--- src/rtl/mmio_pkg.sv ---
// mmio_pkg: shared MMIO address-map constants, decode helpers and write-buffer entry layout
package mmio_pkg;

    localparam int REGION_SHIFT = 10;
    localparam logic [31:0] GPIO_BASE = 32'h0000_0400;

    typedef struct packed {
        logic [31:0] addr;
        logic [31:0] data;
    } wbuf_entry_t;

    function automatic logic [31-REGION_SHIFT:0] region_idx(input logic [31:0] addr);
        return (32-REGION_SHIFT)'(addr >> REGION_SHIFT);
    endfunction

    function automatic logic [31:0] region_offset(input logic [31:0] addr);
        return addr & ((32'd1 << REGION_SHIFT) - 32'd1);
    endfunction

endpackage

--- src/rtl/sync_fifo.sv ---
// sync_fifo: in-order storage FIFO; a separate count register tells full from empty
module sync_fifo #(
    parameter int WIDTH = 64,
    parameter int DEPTH = 4
) (
    input  logic                       clk,
    input  logic                       rst,
    input  logic                       push_i,
    input  logic                       pop_i,
    input  logic [WIDTH-1:0]           wdata_i,
    output logic [WIDTH-1:0]           rdata_o,
    output logic                       full_o,
    output logic                       empty_o,
    output logic [$clog2(DEPTH):0]     count_o
);

    localparam int AW = $clog2(DEPTH);

    logic [WIDTH-1:0] mem_q [DEPTH];
    logic [AW-1:0]    wr_ptr_q, wr_ptr_d, rd_ptr_q, rd_ptr_d;
    logic [AW:0]      count_q, count_d;
    logic             do_push, do_pop;

    assign full_o  = count_q == (AW+1)'(DEPTH);
    assign empty_o = count_q == '0;
    assign count_o = count_q;
    assign rdata_o = mem_q[rd_ptr_q];

    // pointer and occupancy next state; pointers wrap naturally on AW bits
    always_comb begin
        do_push  = push_i && !full_o;
        do_pop   = pop_i && !empty_o;
        wr_ptr_d = do_push ? wr_ptr_q + 1'b1 : wr_ptr_q;
        rd_ptr_d = do_pop ? rd_ptr_q + 1'b1 : rd_ptr_q;
        count_d  = count_q + (AW+1)'(do_push) - (AW+1)'(do_pop);
    end

    // pointer and count registers
    always_ff @(posedge clk) begin
        if (rst) begin
            wr_ptr_q <= '0;
            rd_ptr_q <= '0;
            count_q  <= '0;
        end else begin
            wr_ptr_q <= wr_ptr_d;
            rd_ptr_q <= rd_ptr_d;
            count_q  <= count_d;
        end
    end

    // storage array; contents are don't-care until written
    always_ff @(posedge clk) begin
        if (do_push) mem_q[wr_ptr_q] <= wdata_i;
    end

endmodule

--- src/rtl/mmio_write_buffer.sv ---
// mmio_write_buffer: posted store buffer with 1 KiB region decode; optional MMIO_WBUF_ERRCNT_EN adds err_count
module mmio_write_buffer
    import mmio_pkg::*;
#(
    parameter int DEPTH       = 4,
    parameter int NPER        = 4,
    parameter int BASE_REGION = 1
) (
    input  logic            clk,
    input  logic            rst,
    input  logic            st_valid,
    output logic            st_ready,
    input  logic [31:0]     st_addr,
    input  logic [31:0]     st_data,
    input  logic [NPER-1:0] p_busy,
    output logic [NPER-1:0] p_w_en,
    output logic [31:0]     p_w_addr,
    output logic [31:0]     p_w_data,
    output logic            wbuf_empty,
    output logic            err
`ifdef MMIO_WBUF_ERRCNT_EN
    ,
    output logic [15:0]     err_count
`endif
);

    localparam int IW = NPER > 1 ? $clog2(NPER) : 1;
    localparam int CW = $clog2(DEPTH) + 1;

    wbuf_entry_t     wr_entry, head;
    logic            full, empty;
    logic [CW-1:0]   count;
    logic [31-REGION_SHIFT:0] idx;
    logic            mapped, pop;
    logic [NPER-1:0] p_w_en_q, p_w_en_d;
    logic [31:0]     p_w_addr_q, p_w_addr_d, p_w_data_q, p_w_data_d;
    logic            err_q, err_d;

    assign wr_entry = '{addr: st_addr, data: st_data};
    assign st_ready = !rst && !full;

    sync_fifo #(.WIDTH($bits(wbuf_entry_t)), .DEPTH(DEPTH)) u_fifo (
        .clk     (clk),
        .rst     (rst),
        .push_i  (st_valid && st_ready),
        .pop_i   (pop),
        .wdata_i (wr_entry),
        .rdata_o (head),
        .full_o  (full),
        .empty_o (empty),
        .count_o (count)
    );

    // decode the head entry; a negative index wraps to a large value and is unmapped
    always_comb begin
        idx        = region_idx(head.addr) - (32-REGION_SHIFT)'(BASE_REGION);
        mapped     = idx < (32-REGION_SHIFT)'(NPER) && head.addr[1:0] == 2'b00;
        pop        = !empty && (!mapped || !p_busy[idx[IW-1:0]]);
        p_w_en_d   = (pop && mapped) ? NPER'(1) << idx[IW-1:0] : '0;
        p_w_addr_d = (pop && mapped) ? region_offset(head.addr) : p_w_addr_q;
        p_w_data_d = (pop && mapped) ? head.data : p_w_data_q;
        err_d      = pop && !mapped;
    end

    // registered strobe, payload and error pulse
    always_ff @(posedge clk) begin
        if (rst) begin
            p_w_en_q   <= '0;
            p_w_addr_q <= '0;
            p_w_data_q <= '0;
            err_q      <= 1'b0;
        end else begin
            p_w_en_q   <= p_w_en_d;
            p_w_addr_q <= p_w_addr_d;
            p_w_data_q <= p_w_data_d;
            err_q      <= err_d;
        end
    end

    assign p_w_en     = p_w_en_q;
    assign p_w_addr   = p_w_addr_q;
    assign p_w_data   = p_w_data_q;
    assign err        = err_q;
    assign wbuf_empty = count == '0 && p_w_en_q == '0;

`ifdef MMIO_WBUF_ERRCNT_EN
    logic [15:0] err_count_q, err_count_d;

    // saturating count of dropped stores
    always_comb begin
        err_count_d = (err_q && err_count_q != 16'hFFFF) ? err_count_q + 16'd1 : err_count_q;
    end

    // error counter register
    always_ff @(posedge clk) begin
        if (rst) err_count_q <= '0;
        else     err_count_q <= err_count_d;
    end

    assign err_count = err_count_q;
`else
`endif

endmodule

--- config.mk ---
export PLATFORM = ihp-sg13g2
export DESIGN_NAME = mmio_write_buffer
export DESIGN_NICKNAME = d
export VERILOG_FILES = /design/src/rtl/mmio_pkg.sv /design/src/rtl/sync_fifo.sv /design/src/rtl/mmio_write_buffer.sv
export SDC_FILE = /design/constraint.sdc
export NUM_CORES = 1
export LEC_CHECK = 0
export ABC_AREA = 1
export BUFFER_PORTS_ARGS = -buffer_cell sg13g2_buf_1
export CAP_MARGIN = 30
export CORE_ASPECT_RATIO = 1.4
export CORE_UTILIZATION = 53
export CTS_CLUSTER_DIAMETER = 60
export CTS_CLUSTER_SIZE = 8
export DETAILED_ROUTE_END_ITERATION = 10
export GPL_TIMING_DRIVEN = 0
export PLACE_DENSITY = 0.86
export SETUP_SLACK_MARGIN = 0.5
export SKIP_LAST_GASP = 1
export SYNTH_ARGS = -nofsm -noshare
export SYNTH_HDL_FRONTEND = slang
export SYNTH_HIERARCHICAL = 1
export SYNTH_SLANG_ARGS = --single-unit
--- constraint.sdc ---
create_clock -name clk -period 2.04 [get_ports clk]
set_input_delay 0.408 -clock clk [delete_from_list [all_inputs] [get_ports clk]]
set_output_delay 0.408 -clock clk [all_outputs]
set_load 0.05 [all_outputs]
==> results.cfg, run 1 <==
[run_status]
outcome = complete, but fails checks
violations = setup timing

[routing]
drt-initial-drc-count = 1414
routedWlPerCell_um = 30.2
drt-vias-per-instance = 6.18
drt-total-wl_mm = 70.1
drtPass1Iterations = 5
via_count = 14300
drc_errors = 0
ant_nets = 0

[yosys]
ys_ff_latch = 312
synth_area_leaders = dfrbpq_1 (56%), nand2_1 (12%), o21ai_1 (8.6%), a21oi_1 (4.4%), a22oi_1 (2.6%)
yosys_warnings = 4
synthDistinctLibCells = 28
syn-cell-area_um2 = 27100
ys_seq_area_share_pct = 56.5
synth_top_cell_by_area = dfrbpq_1
yosysTopAreaCellShare_pct = 56.5
avgSynthCellArea_um2 = 16.3
synth_cells = 1656

[critical_path]
cp.arrival_ns = 2.53
required_ns = 2.23
cp-start-kind = flip-flop
crit_path_end_kind = flip-flop
r2r_slack_ns = -0.30
critPathMaxFanout = 8
critPathKind = reg -> reg

[placement]
io_buffers = 119
preCtsSetupSlack_ns = -0.987
dp_hpwl_mm = 46.1
dpl_cell_area_um2 = 31600
globalplace.congestion = 0.500

[power]
intPower_mw = 16.6
pwr_density_cell_nw_per_um2 = 630
p_switching_mw = 6.05
ir_drop_v = 0.0269
p_seq_share_pct = 49.7
power.leakage_nw = 1220
p_clk_share_pct = 22.0
p_sw_share_pct = 26.7
combPwrFrac_pct = 28.2

[sta]
max_freq_ghz = 0.427
drv_fanout = 0
hold_viol_final = 0
timing.slew.headroom_pct = 87.8
period_minus_slack_ns = 2.34
tightestPinTransition_ns = 0.306
rsz0062_at_grt = yes
fin_tns_setup_ns = -8.51
finalWorstSetupSlack_ns = -0.300
setup_viol = 49
slew_viol_final = 0
finalClockSkew_ns = 0.0152
timing.hold.ws_ns = 0.282
post-route-period-util_pct = 115

[min_path]
min_path_type = reg -> reg

[clocking]
cts_buffer_depth = 3
clk_latency_ns = 0.32
numCtsBuffers = 49
clock-sinks = 312
cts_root_buf = buf_8
htreeDepth = 3
clk_pin_slew_ns = 0.03
cts_tree = done

[global_route]
grt_usage_pct = 12.4
grt_max_degree = 9
grt_pass1_vias = 13400
grt_pass1_wl_mm = 98.4
overflow = 0
antenna_found_initial = 0

[floorplan]
start_util_pct = 53.7
die_area_um2 = 68300
core_area_um2 = 50400
die_y_um = 302
ioPinCount = 142
die_w_um = 226
rows = 70
nWellTaps = 0

[finish]
fill_cells = 2101
area_delta_synth_final_pct = 32.8
n_antenna_cell = 0
layout.nets = 2391
fin_util_pct = 71.3
layout-drive-gt1-share_pct = 15.4
fin_area_um2 = 36000

[flow_run]
cap_violations = 0
-- metrics by stage --
stage,power [mW],cells
4_1_cts,21.7,2306
6_report,22.6,2322
5_1_grt,23.4,2322
2_1_floorplan,14.3,1987
3_3_place_gp,15.4,2106
3_5_place_dp,15.9,2220
-- cell families (layout without fill, tap and decap cells) --
logic type / Yosys count / after routing / share of synthesized area [%]
xor+xnor: 3 / 3 / 0.161
flops: 312 / 312 / 56.5
simple gates: 622 / 622 / 18.7
compound gates: 452 / 452 / 15.6
other cells: 3 / 334 / 0.0804
buf+inv: 264 / 599 / 9.04
-- power by group through the flow --
stage | Combinational [mW] | Sequential [mW] | Clock (mW)
finish | 6.39 | 11.3 | 4.99
global route | 6.84 | 11.3 | 5.21
CTS | 5.59 | 11.2 | 4.96
detailed placement | 4.68 | 11.2 | 0
global placement | 4.28 | 11.2 | 0
floorplan | 3.24 | 11.1 | 0
-- area by class of cell --
cell class	instances	area, µm²	area share (%)
sequential	312	15300	42.5
multi-input combinational	1077	9610	26.7
timing repair buffer	282	3330	9.27
buffer	142	2540	7.07
tie	334	2420	6.74
clock buffer	50	2050	5.70
inverter	122	688	1.91
clock inverter	3	20.0	0.0555
-- synthesized netlist by cell type --
cell type and instances:
nand2b_2 38, a21oi_2 1, nand3_1 46, tielo 1, buf_4 33, nor3_1 9, dfrbpq_1 312, and3_1 3
buf_16 2, buf_2 6, nand2_1 443, nor2b_1 46, nor4_1 1, nor2_2 3, buf_1 75, nand3b_1 1
inv_1 122, or4_1 1, xnor2_1 3, o21ai_1 257, nand2b_1 3, buf_8 26, a22oi_1 64, nand2_2 8
and2_1 1, a21oi_1 130, nor2_1 19, tiehi 2
-- flip-flops by register name (all words and copies together), names as in the netlist, named ones only --
name             count
u_fifo/count_o       3
p_w_data            32
err                  1
u_fifo/mem_q       256
p_w_en               4
u_fifo/wr_ptr_q      2
p_w_addr            10
u_fifo/rd_ptr_q      2
-- worst paths after layout --
path | cells past startpoint | startpoint | to
worst min-delay path | 1 | p_w_addr[0] | p_w_addr[0]
worst min register to register | 1 | p_w_addr[0] | p_w_addr[0]
worst max register to register | 24 | flip-flop | u_fifo/count_o[2]
worst max-delay path | 24 | flip-flop | u_fifo/count_o[2]
-- critical path: stages, from the launching register on --
cell,delay [ns]
dfrbpq_1,0.18
buf_8,0.10
buf_16,0.08
buf_16,0.08
buf_8,0.09
buf_8,0.09
a21oi_1,0.09
a22oi_1,0.10
nor2_1,0.15
nand2_2,0.09
nor2_2,0.09
nand2_2,0.07
nor2_2,0.10
buf_8,0.11
buf_16,0.07
buf_16,0.06
a21oi_2,0.06
inv_2,0.04
a21oi_2,0.03
nand2_2,0.08
xnor2_1,0.14
nand2_2,0.10
nand3_1,0.06
nand2_1,0.07
nor2b_1,0.09
-- layer usage --
metal	vias up	global-route usage, %	share of wire, %	routed length (µm)
Metal3	1087	16.2	36	25500
Metal1	6667	-	-	-
Metal5	-	0	0.21	147
Metal2	6568	33.4	50	35000
Metal4	23	1.79	13	9440
-- repair_timing --
item | CTS | global route
endpoints found under the setup margin | 305 | 309
pin swaps | 29 | 31
resized for setup | 209 | 103
hold buffers | 0 | 0
setup buffers | 33 | 16
-- placed cells by master, fill, tap and decap left out, drive strengths merged --
cell / count
xnor2: 3
nor2b: 46
nand2: 451
nor3: 9
buf: 474
nand3: 46
tiehi: 312
nand2b: 41
nand3b: 1
tielo: 22
inv: 125
or4: 1
nor2: 22
dfrbpq: 312
nor4: 1
and2: 1
and3: 3
o21ai: 257
a22oi: 64
a21oi: 131
(Power assumes the default switching activity.)
==> inputs of run 2 (changes only) <==
--- a/config.mk
+++ b/config.mk
@@ -9,12 +9,12 @@
 export BUFFER_PORTS_ARGS = -buffer_cell sg13g2_buf_1
 export CAP_MARGIN = 30
 export CORE_ASPECT_RATIO = 1.4
-export CORE_UTILIZATION = 53
+export CORE_UTILIZATION = 35
 export CTS_CLUSTER_DIAMETER = 60
 export CTS_CLUSTER_SIZE = 8
 export DETAILED_ROUTE_END_ITERATION = 10
 export GPL_TIMING_DRIVEN = 0
-export PLACE_DENSITY = 0.86
+export MAX_ROUTING_LAYER = Metal4
 export SETUP_SLACK_MARGIN = 0.5
 export SKIP_LAST_GASP = 1
 export SYNTH_ARGS = -nofsm -noshare
==> results.cfg, run 2 (synthesis gave the netlist of run 1 again) <==
[clocking]
cts_root_buf = buf_16
cts_buffer_depth = 3
htreeDepth = 3
clk_latency_ns = 0.28
cts_tree = done
postCtsHoldBufs = 0
clock-sinks = 312
numCtsBuffers = 49
clk_pin_slew_ns = 0.02

[finish]
fin_area_um2 = 36200
largest_reg_flops = 256
layout_common_cells = nand2_1 (429), tiehi (312), dfrbpq_1 (310)
area_delta_synth_final_pct = 33.6
regMostFlops = u_fifo/mem_q
layout-drive-gt1-share_pct = 15.9
n_antenna_cell = 0
final_common_cell = nand2_1
layout.nets = 2387

[floorplan]
die_w_um = 270
die_y_um = 364
ioPinCount = 142
start_util_pct = 35.5
nWellTaps = 0
core_area_um2 = 76300
die_area_um2 = 98300
rows = 86

[routing]
routedWlPerCell_um = 27.9
drc_errors = 0
dr_wl_metal3_mm = 26.7
ant_nets = 0
drt-initial-drc-count = 896
drtPass1Iterations = 4
metal2Wirelength_mm = 34.9
wl_metal4_mm = 3.08
drt-vias-per-instance = 5.57
via_count = 12900
drt-total-wl_mm = 64.6

[power]
p_clk_share_pct = 23.4
p_switching_mw = 5.75
power_mw = 22.9
p_seq_share_pct = 48.7
p_sw_share_pct = 25.1
power.leakage_nw = 2760
pwr_density_cell_nw_per_um2 = 635
combPwrFrac_pct = 27.8
ir_drop_v = 0.0103
intPower_mw = 17.2

[critical_path]
critPathKind = reg -> reg
critPathMaxFanout = 8
cp-start-kind = flip-flop
reg2reg_to = u_fifo/count_o[2]
r2r_slack_ns = -0.08
crit_path_end_kind = flip-flop
endpoint = u_fifo/count_o[2]
r2r_cells = 24
cp.arrival_ns = 2.27
required_ns = 2.19

[placement]
globalplace.congestion = 0.601
dp_hpwl_mm = 49.1
dpl_cell_area_um2 = 31600
io_buffers = 119
preCtsSetupSlack_ns = -0.984

[run_status]
outcome = complete, but fails checks
violations = setup timing

[global_route]
grt_max_degree = 9
grt_pass1_wl_mm = 96.7
overflow = 0
grt_usage_pct = 11.8
grt_pass1_vias = 13300
antenna_found_initial = 0

[sta]
finalClockSkew_ns = 0.00390
rsz0062_at_grt = yes
post-route-period-util_pct = 104
setup_viol = 10
hold_viol_final = 0
finalWorstSetupSlack_ns = -0.0773
tightestPinTransition_ns = 0.299
drv_fanout = 0
slew_viol_final = 0
max_freq_ghz = 0.472
period_minus_slack_ns = 2.12
timing.slew.headroom_pct = 88.1

[flow_run]
cap_violations = 0

[min_path]
min_path_type = reg -> reg
==> run 2: cell count changes in the layout (fill, tap and decap cells not counted), moves of 4 or more <==
cell     change
a21oi_1      +4
a21oi_2      -4
buf_1       -25
buf_16       +4
buf_4       +14
nand2_1      +6
nand2_2      -6
==> run 2: final cells by class <==
cell class / count / area (µm²)
fill: 4455 / 40100
timing repair buffer: 278 / 3320
clock inverter: 3 / 20.0
sequential: 312 / 15300
multi-input combinational: 1077 / 9570
tie: 334 / 2420
buffer: 142 / 2590
inverter: 122 / 693
clock buffer: 50 / 2250
==> run 2: worst min path at each step <==
| stage | start | end | slack (ns) | cells past startpoint |
|---|---|---|---|---|
| 4_1_cts | p_w_addr[0] | p_w_addr[0] | 0.28 | 1 |
| 3_3_place_gp | p_w_addr[0] | p_w_addr[0] | 0.27 | 1 |
| 5_1_grt | p_w_addr[1] | p_w_addr[1] | 0.29 | 1 |
| 6_report | p_w_addr[0] | p_w_addr[0] | 0.28 | 1 |
| 3_5_place_dp | p_w_addr[0] | p_w_addr[0] | 0.27 | 1 |
| 2_1_floorplan | u_fifo/mem_q[0][25] | u_fifo/mem_q[0][25] | 0.27 | 2 |
==> run 2: critical path, stage by stage (launching register included) <==
cell	delay, ns
dfrbpq_1	0.18
buf_8	0.08
buf_8	0.07
buf_16	0.08
buf_2	0.09
buf_4	0.10
a21oi_1	0.08
a22oi_1	0.09
nor2_2	0.12
nand2_2	0.07
nor2_2	0.07
nand2_2	0.07
nor2_2	0.08
buf_8	0.09
buf_16	0.06
buf_16	0.06
a21oi_2	0.06
inv_2	0.04
a21oi_2	0.03
nand2_2	0.06
xnor2_1	0.16
nand2_2	0.11
nand3_1	0.05
nand2_1	0.05
nor2b_1	0.05
==> run 2: power groups by stage <==
stage	clock [mW]	sequential (mW)	combinational, mW
global placement	0	11.2	4.40
floorplan	0	11.1	3.24
detailed placement	0	11.2	4.77
finish	5.38	11.2	6.39
CTS	5.42	11.2	6.08
global route	5.63	11.3	6.96
==> run 2: what timing repair did <==
action,in CTS,in global routing
setup buffers,29,16
setup endpoints to repair,307,295
gates resized for setup,255,78
pin swaps,37,18
==> run 2: per-layer routing <==
metal | share of wire [%] | track usage, %
Metal4 | 4.8 | 0.204
Metal3 | 41 | 12.7
Metal2 | 54 | 22.2
Metal5 | 0 | -
==> run 2: per-stage QoR <==
step	cells	TNS [ns]	utilization, %	hold WS, ns
final	2318	-0.544	47.4	0.279
after global routing	2318	-4.74	47.4	0.289
after CTS	2302	0	46.7	0.282
after detailed placement	2220	-52.51	41.4	0.274
after global placement	2106	-4.47	40.3	0.274
after floorplan	1987	0	-	0.267
==> inputs of run 3 (changes only) <==
--- a/config.mk
+++ b/config.mk
@@ -13,8 +13,8 @@
 export CTS_CLUSTER_DIAMETER = 60
 export CTS_CLUSTER_SIZE = 8
 export DETAILED_ROUTE_END_ITERATION = 10
-export GPL_TIMING_DRIVEN = 0
 export MAX_ROUTING_LAYER = Metal4
+export REMOVE_ABC_BUFFERS = 1
 export SETUP_SLACK_MARGIN = 0.5
 export SKIP_LAST_GASP = 1
 export SYNTH_ARGS = -nofsm -noshare
==> results.cfg, run 3 (synthesis gave the netlist of run 1 again) <==
[global_route]
antenna_found_initial = 0
grt_max_degree = 9
grt_pass1_wl_mm = 84.1
grt_pass1_vias = 12500
overflow = 0
grt_usage_pct = 9.83

[routing]
drt-vias-per-instance = 5.40
drt-initial-drc-count = 614
drtPass1Iterations = 4
drc_errors = 0
ant_nets = 0
routedWlPerCell_um = 24.1
drt-total-wl_mm = 54.9
via_count = 12300

[finish]
fill_cells = 4590
layout_common_cells = nand2_1 (436), tiehi (312), dfrbpq_1 (309)
layout.nets = 2340
layout-drive-gt1-share_pct = 13.3
area_delta_synth_final_pct = 26.9
regArea_um2 = 15300
regMostFlops = u_fifo/mem_q
n_antenna_cell = 0
largest_reg_flops = 256
final_common_cell = nand2_1
multi_input_area_um2 = 9510
fin_area_um2 = 34300

[floorplan]
start_util_pct = 35.5
die_area_um2 = 98300
die_w_um = 270
nWellTaps = 0
ioPinCount = 142
core_area_um2 = 76300
die_y_um = 364
rows = 86

[power]
intPower_mw = 16.6
p_sw_share_pct = 24.0
p_switching_mw = 5.25
p_seq_share_pct = 51.3
ir_drop_v = 0.0103
power.leakage_nw = 2810
p_clk_share_pct = 27.9
combPwrFrac_pct = 20.8
pwr_density_cell_nw_per_um2 = 637

[clocking]
clk_latency_ns = 0.28
cts_buffer_depth = 3
clk_pin_slew_ns = 0.02
htreeDepth = 3
cts_root_buf = buf_16
cts_tree = done
postCtsHoldBufs = 0
clock-sinks = 312
numCtsBuffers = 50

[sta]
tightestPinTransition_ns = 0.248
post-route-period-util_pct = 92.1
rsz0062_at_grt = yes
drv_fanout = 0
setup_viol = 0
period_minus_slack_ns = 1.88
hold_viol_final = 0
max_freq_ghz = 0.532
finalWorstSetupSlack_ns = 0.161
finalClockSkew_ns = 0.0103
timing.slew.headroom_pct = 90.1
slew_viol_final = 0

[placement]
dp_hpwl_mm = 42.3
globalplace.congestion = 0.592
dpl_cell_area_um2 = 30200
io_buffers = 119
preCtsSetupSlack_ns = -0.0807

[critical_path]
required_ns = 2.19
critPathMaxFanout = 8
crit_path_end_kind = flip-flop
cp.arrival_ns = 2.03
critPathKind = reg -> reg
cp-start-kind = flip-flop

[flow_run]
cap_violations = 0

[min_path]
min_path_type = reg -> reg

[run_status]
outcome = finished, final reports clean
==> run 3: cell types whose count changed in the layout (fill, tap and decap cells not counted), sizes merged <==
| cell | previous run | this run |
|---|---|---|
| buf | 470 | 431 |
| inv | 125 | 127 |
==> run 3: worst paths after layout <==
kind,from,end,slack (ns),cells after the start
min,p_w_addr[0],p_w_addr[0],0.28,1
min reg2reg,p_w_addr[0],p_w_addr[0],0.28,1
max,flip-flop,u_fifo/count_o[2],0.16,19
max reg2reg,flip-flop,u_fifo/count_o[2],0.16,19
==> run 3: power groups by stage <==
| stage | sequential, mW | clock [mW] | combinational [mW] |
|---|---|---|---|
| global route | 11.3 | 6.36 | 5.10 |
| floorplan | 11.2 | 0 | 2.58 |
| global placement | 11.2 | 0 | 3.88 |
| finish | 11.2 | 6.10 | 4.56 |
| detailed placement | 11.3 | 0 | 3.96 |
| CTS | 11.2 | 6.15 | 4.37 |
==> run 3: repair_timing <==
action / CTS / global route
gates resized for setup: 138 / 87
setup buffers: 32 / 15
pin swaps: 23 / 29
setup endpoints to repair: 268 / 271
==> run 3: worst max-delay path, cell delays in order (launching register included) <==
cell,delay (ns)
dfrbpq_2,0.20
inv_2,0.05
buf_8,0.09
buf_4,0.10
a21oi_1,0.08
a22oi_1,0.11
nor2_2,0.11
nor2b_2,0.16
nand2_2,0.08
nor2_2,0.08
buf_2,0.11
a21oi_2,0.07
inv_2,0.04
a21oi_2,0.03
nand2_2,0.07
xnor2_1,0.12
nand2_2,0.09
nand3_1,0.06
nand2_1,0.06
nor2b_1,0.05
==> run 3: final cells by class <==
cell class              count  share of cell area [%]
clock buffers              59                    7.73
clock inverters             5                  0.0951
inverters                 122                    1.99
multi-input cells        1077                    27.7
flip-flops and latches    312                    44.5
tie cells                 334                    7.06
repair buffers            372                    10.9
==> run 3: stage by stage <==
stage	util, %	total power, mW	hold WS [ns]	setup TNS [ns]	std cells
after detailed placement	39.6	15.2	0.276	-0.447	2170
after global placement	39.6	15.1	0.274	-0.0378	2170
final	45.0	21.9	0.278	0	2281
after floorplan	-	13.8	0.268	-484.54	1845
after CTS	44.3	21.7	0.282	0	2266
after global routing	45.0	22.8	0.299	0	2281
==> run 3: per-layer routing <==
metal   GRT usage [%]  up-vias  routed length (µm)
Metal4         0.0694        0                1490
Metal5              -        -                   0
Metal1              -     6552                   -
Metal2           17.8     5511               29500
Metal3           11.3      257               23900
